[src/rtl/pump_pkg.sv]
// pump_pkg: shared state encoding and fault codes for the pump sequencer
package pump_pkg;
  typedef enum logic [2:0] {IDLE, PRIME, RUN, STOP, FAULT} state_t;
  localparam logic [1:0] FC_NONE = 2'd0;
  localparam logic [1:0] FC_DRY = 2'd1;
  localparam logic [1:0] FC_NOFLOW = 2'd2;
endpackage

[src/rtl/sync_edge.sv]
// sync_edge: 2-FF synchronizer with a registered rising-edge pulse
module sync_edge (
  input  logic clk,
  input  logic rst_n,
  input  logic d,
  output logic level,
  output logic rise
);
  logic [2:0] sr;
  assign level = sr[1];
  always_ff @(posedge clk) begin
    if (!rst_n) begin
      sr <= '0;
      rise <= 1'b0;
    end else begin
      sr <= {sr[1:0], d};
      rise <= sr[1] & ~sr[2];
    end
  end
endmodule

[src/rtl/pump_sequencer.sv]
// pump_sequencer: valve/pump sequencing with volume metering and dry/no-flow faults
module pump_sequencer
  import pump_pkg::*;
#(
  parameter int PRIME_CYCLES = 1000,
  parameter int STOP_CYCLES = 500,
  parameter int NOFLOW_CYCLES = 50000,
  parameter int VOL_W = 16,
  parameter int TMR_W = 16
) (
  input  logic             clk,
  input  logic             rst_n,
  input  logic             start,
  input  logic             stop,
  input  logic [VOL_W-1:0] target,
  input  logic             flow_in,
  input  logic             level_low,
  input  logic             fault_clr,
  output logic             pump_on,
  output logic             valve_open,
  output logic             busy,
  output logic             done,
  output logic             fault,
  output logic [1:0]       fault_code,
  output logic [VOL_W-1:0] vol_count
);
  state_t state, nxt;
  logic [TMR_W-1:0] timer;
  logic [VOL_W-1:0] tgt;
  logic [1:0] code_n;
  logic aborted, done_n, abort_n, flow_ev, low_s, hit;
  logic flow_level_unused, low_rise_unused;
  sync_edge u_flow (.clk(clk), .rst_n(rst_n), .d(flow_in), .level(flow_level_unused), .rise(flow_ev));
  sync_edge u_low (.clk(clk), .rst_n(rst_n), .d(level_low), .level(low_s), .rise(low_rise_unused));
  wire prime_end = timer == TMR_W'(PRIME_CYCLES - 1);
  wire stop_end = timer == TMR_W'(STOP_CYCLES - 1);
  // a pulse arriving on the last no-flow clock still counts as flow
  wire noflow_end = !flow_ev && timer == TMR_W'(NOFLOW_CYCLES - 1);
  assign hit = flow_ev && ({1'b0, vol_count} + 1'b1 == {1'b0, tgt});
  always_comb begin
    nxt = state;
    code_n = fault_code;
    done_n = 1'b0;
    abort_n = 1'b0;
    case (state)
      IDLE: if (start) begin
        nxt = low_s ? FAULT : (target == '0 ? IDLE : PRIME);
        code_n = low_s ? FC_DRY : fault_code;
        done_n = !low_s && target == '0;
      end
      PRIME: begin
        nxt = low_s ? FAULT : stop ? IDLE : prime_end ? RUN : PRIME;
        code_n = low_s ? FC_DRY : fault_code;
      end
      RUN: begin
        nxt = low_s ? FAULT : (hit || stop) ? STOP : noflow_end ? FAULT : RUN;
        code_n = low_s ? FC_DRY : (!hit && !stop && noflow_end) ? FC_NOFLOW : fault_code;
        abort_n = !low_s && !hit && stop;
      end
      STOP: begin
        nxt = stop_end ? IDLE : STOP;
        done_n = stop_end && !aborted;
      end
      FAULT: begin
        nxt = fault_clr ? IDLE : FAULT;
        code_n = fault_clr ? FC_NONE : fault_code;
      end
      default: nxt = IDLE;
    endcase
  end
  always_ff @(posedge clk) begin
    if (!rst_n) begin
      state <= IDLE;
      timer <= '0;
      tgt <= '0;
      vol_count <= '0;
      aborted <= 1'b0;
      fault_code <= FC_NONE;
      pump_on <= 1'b0;
      valve_open <= 1'b0;
      busy <= 1'b0;
      done <= 1'b0;
      fault <= 1'b0;
    end else begin
      state <= nxt;
      fault_code <= code_n;
      done <= done_n;
      pump_on <= nxt == RUN;
      valve_open <= nxt inside {PRIME, RUN, STOP};
      busy <= nxt inside {PRIME, RUN, STOP};
      fault <= nxt == FAULT;
      timer <= (nxt != state || !busy || (state == RUN && flow_ev)) ? '0 : timer + 1'b1;
      if (state == IDLE && start && !low_s) begin
        tgt <= target;
        vol_count <= '0;
        aborted <= 1'b0;
      end else if (flow_ev && (state == RUN || state == STOP) && vol_count != '1)
        vol_count <= vol_count + 1'b1;
      if (abort_n) aborted <= 1'b1;
    end
  end
endmodule

[config.mk]
export PLATFORM = ihp-sg13g2
export DESIGN_NAME = pump_sequencer
export DESIGN_NICKNAME = d
export VERILOG_FILES = /design/src/rtl/pump_pkg.sv /design/src/rtl/sync_edge.sv /design/src/rtl/pump_sequencer.sv
export SDC_FILE = /design/constraint.sdc
export NUM_CORES = 1
export LEC_CHECK = 0
export BUFFER_PORTS_ARGS = -buffer_cell sg13g2_buf_2
export CAP_MARGIN = 20
export CORE_MARGIN = 20
export CORE_UTILIZATION = 51
export CTS_CLUSTER_DIAMETER = 50
export DETAILED_ROUTE_END_ITERATION = 8
export PLACE_DENSITY_LB_ADDON = 0.2
export REMOVE_ABC_BUFFERS = 1
export SLEW_MARGIN = 20
export SYNTH_ARGS = -nofsm -noshare
export SYNTH_HDL_FRONTEND = slang
export SYNTH_SLANG_ARGS = --single-unit
[constraint.sdc]
create_clock -name clk -period 1.8 [get_ports clk]
set_input_delay 0.18 -clock clk [delete_from_list [all_inputs] [get_ports clk]]
set_output_delay 0.18 -clock clk [all_outputs]
set_load 0.05 [all_outputs]
==> reports/results.ini, run 1 <==
[status]
outcome=finished with violations
failed_checks=fanout limit

[yosys]
synthFlopType=dfrbpq_1
synth_cells=382
synth_top_cell_by_area=dfrbpq_1
synth.area.top_cells=dfrbpq_1, mux2_1, nor2_1, xor2_1, and2_1
ys_seq_area_frac=0.4792
synth_seq_cells=63
avgSynthCellArea_sq_um=16.86
ys_types=33
yosysWarnings=1
synth_top_area_share=0.4792
synthesis.area_sq_mm=0.006441

[floorplanning]
std_cell_rows=29
start_util=0.5254
core_sq_mm=0.01226
boundaryPins=46
die_area_sq_mm=0.02322
n_tap_cell=0
die_x_um=152.4
fp.dieH_um=152.4

[route]
drt_first_iter_violations=153
vias=2888
wire_per_inst_um=22.48
route.detailed.drc=0
ant_nets=0
via_per_inst=5.586
drt_wl_total_um=11620
firstDrtPassIters=4

[cells_and_area]
mostFrequentLayoutCells=dfrbpq_1, tiehi, buf_2
final_nets=541
drive_gt1_frac=0.1277
final_util=0.6305
diodes=0
final_cells=517
syn_to_final_growth_pct=20.00
final_area_sq_mm=0.007729

[timing]
worst_slack_ps=170.1
hold_viol_final=0
finalHoldWorstSlack_ps=86.09
period_share=0.9055
drv_fanout=1
worstMarginPinSlew_ps=300.8
slew_violations=0
setup_viol=0
max_freq_mhz=613.5
rsz0062_at_grt=no
skew_ps=5.779
slew_headroom=0.8800
fin_tns_setup_ps=0
fin_crit_ps=1630

[grt]
first_global_vias=3014
antenna_found_initial=0
grt-ovfl-total=0
grt_max_degree=17
grt_pass1_wl_um=18860
grtUsageTotal=0.07155

[placement]
placed_cell_area_sq_mm=0.007299
pre_cts_ws_ps=193.0
gp_congestion=0.5202
dpl.cell_count=497
portBuffers=45
hpwl_um=9136

[worst_hold_path]
hold_class=input pin to flip-flop
whs_path_depth=3

[critical_path]
max_stage_delay_ps=310
arrival_ps=1810
ff2ff_path_depth=6
setup.worst_path.start_class=flip-flop
worstPathMaxFanout=7
crit_path_end_kind=flip-flop
cp_cell_sequence=nand4_1, nor4_1, a22oi_1, or4_1, nor4_2, a21oi_1
critical_path_required_ps=1990
critPathKind=flip-flop to flip-flop
cpMaxStageDelayCell=nand4_1

[clocking]
cts-hold-fix-buffers=2
clock_latency_ps=330
h-tree-depth=4
cts_sinks=63
path_clk_slew_ps=30
clock_path_buffers=2
cts_resized=0
tritoncts=done
root_buffer=buf_4
post-cts-setup-buffers=0
cts_buffers=17

[pwr]
power.leakage_nw=319.9
peakVddDrop_uv=5599
finalPower_mw=3.201
powerDensity_mw_per_mm2=414.1

[job]
drv_cap=0

==> where the power goes <==
| group | total, mW | switching (mW) | internal (mW) |
|---|---|---|---|
| Combinational | 0.183 | 0.0949 | 0.0881 |
| Sequential | 1.95 | 0.0187 | 1.94 |
| Clock | 1.06 | 0.393 | 0.670 |
| Total | 3.20 | 0.507 | 2.69 |
==> kinds of logic (layout without fill, tap and decap cells) <==
| family | Yosys count | after routing | synth area share |
|---|---|---|---|
| flip-flops | 63 | 63 | 0.4792 |
| other | 1 | 63 | 0.001127 |
| AND/OR/NAND/NOR | 203 | 203 | 0.2885 |
| buffers and inverters | 22 | 95 | 0.03155 |
| XOR/XNOR | 39 | 39 | 0.08789 |
| multiplexers | 20 | 20 | 0.05634 |
| AO/OA/AOI/OAI | 34 | 34 | 0.05548 |
==> worst max-delay path, delay by kind of cell (launching register included) <==
family / cells / cell delay [ps]
flip-flops: 1 / 250
AO/OA/AOI/OAI: 2 / 270
AND/OR/NAND/NOR: 4 / 960
==> Yosys cell counts (all sizes together), types with 9 or more instances <==
master  instances
a21oi          17
nor2b          10
nand3          17
nor3           10
nand4          11
and2           33
nand2b          9
nand2          28
xnor2          17
dfrbpq         63
nor4           18
mux2           20
nor2           45
buf            14
xor2           22
==> layout make-up <==
class	count	area [sq um]
fillers	632	4531
repair buffers	69	600.6
clock inverters	1	5.443
tie cells	63	457.2
multi-input cells	296	3144
inverters	8	43.55
clock buffers	17	391.9
flip-flops and latches	63	3086
==> registers in the layout, summed over array words and instances (netlist names) <==
register     cells
done             1
timer           16
busy             1
fault_code       2
aborted          1
state            2
vol_count       16
u_low.sr         2
u_flow.sr        3
tgt             16
pump_on          1
u_flow.rise      1
fault            1
==> worst paths after layout <==
| kind | start | to | slack [ps] |
|---|---|---|---|
| max | vol_count[2]$_SDFFE_PP0P_ | pump_on$_SDFF_PN0_ | 170 |
| min | stop | aborted$_SDFFE_PN0P_ | 90 |
| min reg2reg | u_flow.sr[2]$_SDFF_PN0_ | u_flow.rise$_SDFF_PN0_ | 230 |
| max reg2reg | vol_count[2]$_SDFFE_PP0P_ | pump_on$_SDFF_PN0_ | 170 |
==> routing by layer <==
metal	track usage	wire length [um]	up-vias
Metal5	0	1	-
Metal4	0	280	2
Metal3	0.1129	5131	62
Metal2	0.1813	6210	1240
Metal1	-	-	1584
Note: power is estimated with default switching activity, not from simulation.
==> run 2, diff against run 1 <==
Settings changed: CELL_PAD_IN_SITES_DETAIL_PLACEMENT set to 0, CELL_PAD_IN_SITES_GLOBAL_PLACEMENT set to 1, CORE_UTILIZATION 51 to 47.
==> reports/results.ini, run 2 (same netlist as run 1, synthesis figures left out) <==
[clocking]
cts_sinks=63
cts_resized=0
clock_path_buffers=2
tritoncts=done
clock_latency_ps=330
path_clk_slew_ps=30
cts_buffers=17
h-tree-depth=4
root_buffer=buf_4

[cells_and_area]
final_cells=518
nFillCells=716
diodes=0
drive_gt1_frac=0.1293
mostFrequentLayoutCells=dfrbpq_1, tiehi, buf_2
final_nets=542
reg.largest.list=tgt (16), timer (16), vol_count (16)
syn_to_final_growth_pct=20.14

[floorplanning]
std_cell_rows=30
boundaryPins=46
fp.dieH_um=157.1
core_sq_mm=0.01323
die_x_um=157.1
start_util=0.4870
n_tap_cell=0
die_area_sq_mm=0.02467

[route]
wl_metal4_um=139
wl_metal2_um=5971
firstDrtPassIters=4
ant_nets=0
route.detailed.drc=0
via_per_inst=5.566
drt_wl_total_um=11390
drt_first_iter_violations=122
wl_metal3_um=5256
vias=2883
wire_per_inst_um=21.98

[critical_path]
regToRegSetupSlack_ps=160
ff2ff_path_depth=7
critical_path_required_ps=2010
cp_cell_sequence=nand4_1, buf_1, o21ai_1, nand4_1, or4_1, nor4_2, a21o_1
setup.worst_path.start_class=flip-flop
r2r-start=vol_count[4]$_SDFFE_PP0P_
timing.rr.end=state[0]$_SDFF_PN0_
critPathKind=flip-flop to flip-flop
arrival_ps=1850
crit_path_end_kind=flip-flop
worstPathMaxFanout=8
max_stage_delay_ps=330
crit_top_cell=nand4_1
cpMaxStageDelayCell=nand4_1

[timing]
slew_headroom=0.8324
worstMarginPinSlew_ps=420.3
period_share=0.9134
max_freq_mhz=608.2
slew_violations=0
fin_crit_ps=1644
setup_viol=0
fin_tns_setup_ps=0
drv_fanout=1
hold_viol_final=0
skew_ps=6.150
rsz0062_at_grt=no

[placement]
gp_congestion=0.5153
dpl.cell_count=498
hpwl_um=8946
portBuffers=45

[pwr]
netSwitchingFraction=0.1542
p_switching_mw=0.4911
peakVddDrop_uv=5575
p_int_mw=2.694
powerDensity_mw_per_mm2=411.6
clockPowerShare=0.329
comb_power_share=0.057
seq_power_share=0.614
power.leakage_nw=377.9

[grt]
grt_pass1_wl_um=18320
antenna_found_initial=0
grt_max_degree=17
grt-ovfl-total=0
first_global_vias=3020
grtUsageTotal=0.06640

[worst_hold_path]
min_to=aborted$_SDFFE_PN0P_
hp-start=stop
hold_class=input pin to flip-flop
whs_path_depth=3

[status]
failed_checks=fanout limit
outcome=finished with violations

[job]
drv_cap=0

[run 2: changes by cell type in the layout (fill, tap and decap cells not counted), sizes merged]
cell,previous run,this run
buf,84,85
[run 2: worst max-delay path by stage]
stage	to	cells after the start	slack, ps	startpoint
after CTS	state[0]$_SDFF_PN0_	7	200	vol_count[4]$_SDFFE_PP0P_
after global routing	vol_count[7]$_SDFFE_PP0P_	6	30	state[1]$_SDFF_PN0_
after global placement	timer[9]$_SDFF_PP0_	8	180	target[10]
final	state[0]$_SDFF_PN0_	7	160	vol_count[4]$_SDFFE_PP0P_
after floorplan	state[0]$_SDFF_PN0_	6	150	vol_count[0]$_SDFFE_PP0P_
after detailed placement	pump_on$_SDFF_PN0_	7	210	vol_count[4]$_SDFFE_PP0P_
[run 2: timing repair]
action                                 in CTS  in global routing
endpoints found under the hold margin       2                  0
setup buffers                               0                  0
hold buffers                                2                  0
[run 2: final cells by class]
cell class | count | area, sq um | share of cell area
flip-flops and latches | 63 | 3086 | 0.3988
clock buffers | 17 | 391.9 | 0.05064
repair buffers | 70 | 609.6 | 0.07878
clock inverters | 1 | 5.443 | 0.0007034
tie cells | 63 | 457.2 | 0.05909
inverters | 8 | 43.55 | 0.005627
multi-input cells | 296 | 3144 | 0.4063
[run 2: worst max-delay path: cells and delay by family, from the launching register on]
family	cells	cell delay, ps
and+or+nand+nor	4	810
DFF	1	280
AOI/OAI and AO/OA	2	260
buffers and inverters	1	160
[run 2: metal layers]
metal	part of all wire	GRT usage	vias to the layer above
Metal5	0.0017	0	-
Metal4	0.012	0.0001880	2
Metal3	0.46	0.1118	27
Metal2	0.52	0.1588	1269
Metal1	-	-	1585
[run 2: metrics by stage]
stage	area [sq um]	power [mW]	worst slack (ps)	hold WS, ps	util
after floorplan	6731	2.090	147.4	214.4	-
after global placement	7308	2.148	184.2	218.3	0.5525
after detailed placement	7308	2.151	214.7	230.1	0.5525
after CTS	7738	3.213	198.6	70.79	0.5850
after global routing	7738	3.294	27.28	72.61	0.5850
final	7738	3.185	155.9	77.54	0.5850
[run 2: power by group through the flow]
| stage | Clock, mW | Combinational, mW | Sequential [mW] |
|---|---|---|---|
| 2_1_floorplan | 0 | 0.115 | 1.97 |
| 3_3_place_gp | 0 | 0.175 | 1.97 |
| 3_5_place_dp | 0 | 0.177 | 1.97 |
| 4_1_cts | 1.08 | 0.180 | 1.96 |
| 5_1_grt | 1.14 | 0.200 | 1.96 |
| 6_report | 1.05 | 0.181 | 1.96 |
==> run 3, diff against run 2 <==
Clock period 1.8 ns to 1.6 ns, I/O delays scaled along.
==> reports/results.ini, run 3 (same netlist as run 1, synthesis figures left out) <==
[clocking]
cts_sinks=63
path_clk_slew_ps=30
cts_buffers=17
clock_latency_ps=330
root_buffer=buf_4
tritoncts=done
clock_path_buffers=2
h-tree-depth=4

[floorplanning]
die_area_sq_mm=0.02467
fp.dieH_um=157.1
die_x_um=157.1
boundaryPins=46
n_tap_cell=0
core_sq_mm=0.01323
start_util=0.4870
std_cell_rows=30

[pwr]
clockPowerShare=0.331
comb_power_share=0.058
power.leakage_nw=358.5
seq_power_share=0.612
peakVddDrop_uv=10220
netSwitchingFraction=0.1559
p_switching_mw=0.5602
powerDensity_mw_per_mm2=452.5
p_int_mw=3.032
finalPower_mw=3.593

[critical_path]
crit_path_end_kind=flip-flop
cpMaxStageDelayCell=and4_1
ff2ff_path_depth=7
max_stage_delay_ps=230
worstPathMaxFanout=7
cp_cell_sequence=buf_1, and4_1, nand4_1, xnor2_1, or4_1, nor4_2, a21o_1
arrival_ps=1700
critPathKind=flip-flop to flip-flop
setup.worst_path.start_class=flip-flop
critical_path_required_ps=1810

[cells_and_area]
drive_gt1_frac=0.1354
syn_to_final_growth_pct=23.27
final_nets=563
reg.largest.list=tgt (16), timer (16), vol_count (16)
mostFrequentLayoutCells=dfrbpq_1, tiehi, buf_2
diodes=0
final_area_sq_mm=0.007940

[grt]
grt-ovfl-total=0
grtUsageTotal=0.06903
first_global_vias=3133
grt_max_degree=17
antenna_found_initial=0
grt_pass1_wl_um=19060

[worst_hold_path]
whs_path_depth=3
hold_class=input pin to flip-flop

[timing]
slew_violations=0
max_freq_mhz=670.4
rsz0062_at_grt=no
fin_crit_ps=1492
skew_ps=2.942
setup_viol=0
worstMarginPinSlew_ps=297.9
slew_headroom=0.8812
period_share=0.9322
drv_fanout=1
hold_viol_final=0

[route]
ant_nets=0
vias=2955
drt_wl_total_um=11860
firstDrtPassIters=4
via_per_inst=5.482
drt_first_iter_violations=213
wire_per_inst_um=22.01
route.detailed.drc=0

[placement]
gp_congestion=0.5145
hpwl_um=9296
placed_cell_area_sq_mm=0.007463
portBuffers=45

[job]
drv_cap=0

[status]
failed_checks=fanout limit
outcome=finished with violations

-- run 3: cell count changes in the layout (fill, tap and decap cells not counted), sizes merged --
cell	delta
buf	+21
-- run 3: area by class of cell --
type                            instances  area [sq um]
Multi-Input combinational cell        296          3177
Clock inverter                          1         5.443
Inverter                                8         43.55
Fill cell                             744          5287
Timing Repair Buffer                   91         778.4
Tie cell                               63         457.2
Sequential cell                        63          3086
Clock buffer                           17         391.9
-- run 3: worst paths after layout --
kind | endpoint | start | slack (ps)
max | state[0]$_SDFF_PN0_ | vol_count[6]$_SDFFE_PP0P_ | 110
min | aborted$_SDFFE_PN0P_ | stop | 60
max reg2reg | state[0]$_SDFF_PN0_ | vol_count[6]$_SDFFE_PP0P_ | 110
min reg2reg | u_flow.rise$_SDFF_PN0_ | u_flow.sr[2]$_SDFF_PN0_ | 230
-- run 3: per-layer routing --
layer   wire length [um]  up-vias  global-route usage
Metal5                 0        -                   0
Metal1                 -     1627                   -
Metal4               281        0                   0
Metal3              5327       45              0.1119
Metal2              6253     1283              0.1709
-- run 3: power by group through the flow --
stage | combinational (mW) | sequential (mW) | clock (mW)
final | 0.208 | 2.20 | 1.19
after detailed placement | 0.204 | 2.22 | 0
after floorplan | 0.130 | 2.22 | 0
after global placement | 0.202 | 2.22 | 0
after global routing | 0.233 | 2.20 | 1.28
after CTS | 0.208 | 2.20 | 1.22
-- run 3: through the flow --
stage | utilization | hold slack, ps | setup slack, ps | setup TNS, ps | cells
6_report | 0.6003 | 63.42 | 108.4 | 0 | 539
5_1_grt | 0.6003 | 68.55 | 16.79 | 0 | 539
4_1_cts | 0.5967 | 56.49 | 109.6 | 0 | 537
3_5_place_dp | 0.5642 | 227.3 | 45.75 | 0 | 517
3_3_place_gp | 0.5642 | 220.0 | 62.52 | 0 | 517
2_1_floorplan | - | 214.4 | -52.61 | -52.61 | 430
-- run 3: repair_timing --
action | 4_1_cts | 5_1_grt
endpoints found under the hold margin | 2 | 0
setup buffers | 0 | 2
hold buffers | 2 | 0
endpoints found under the setup margin | 0 | 4
resized for setup | 0 | 3
-- run 3: critical path, delay by kind of cell, from the launching register on --
kind            cells  cell delay (ps)
compound gates      1              150
xor+xnor            1              130
buf+inv             1              150
flops               1              180
simple gates        4              760
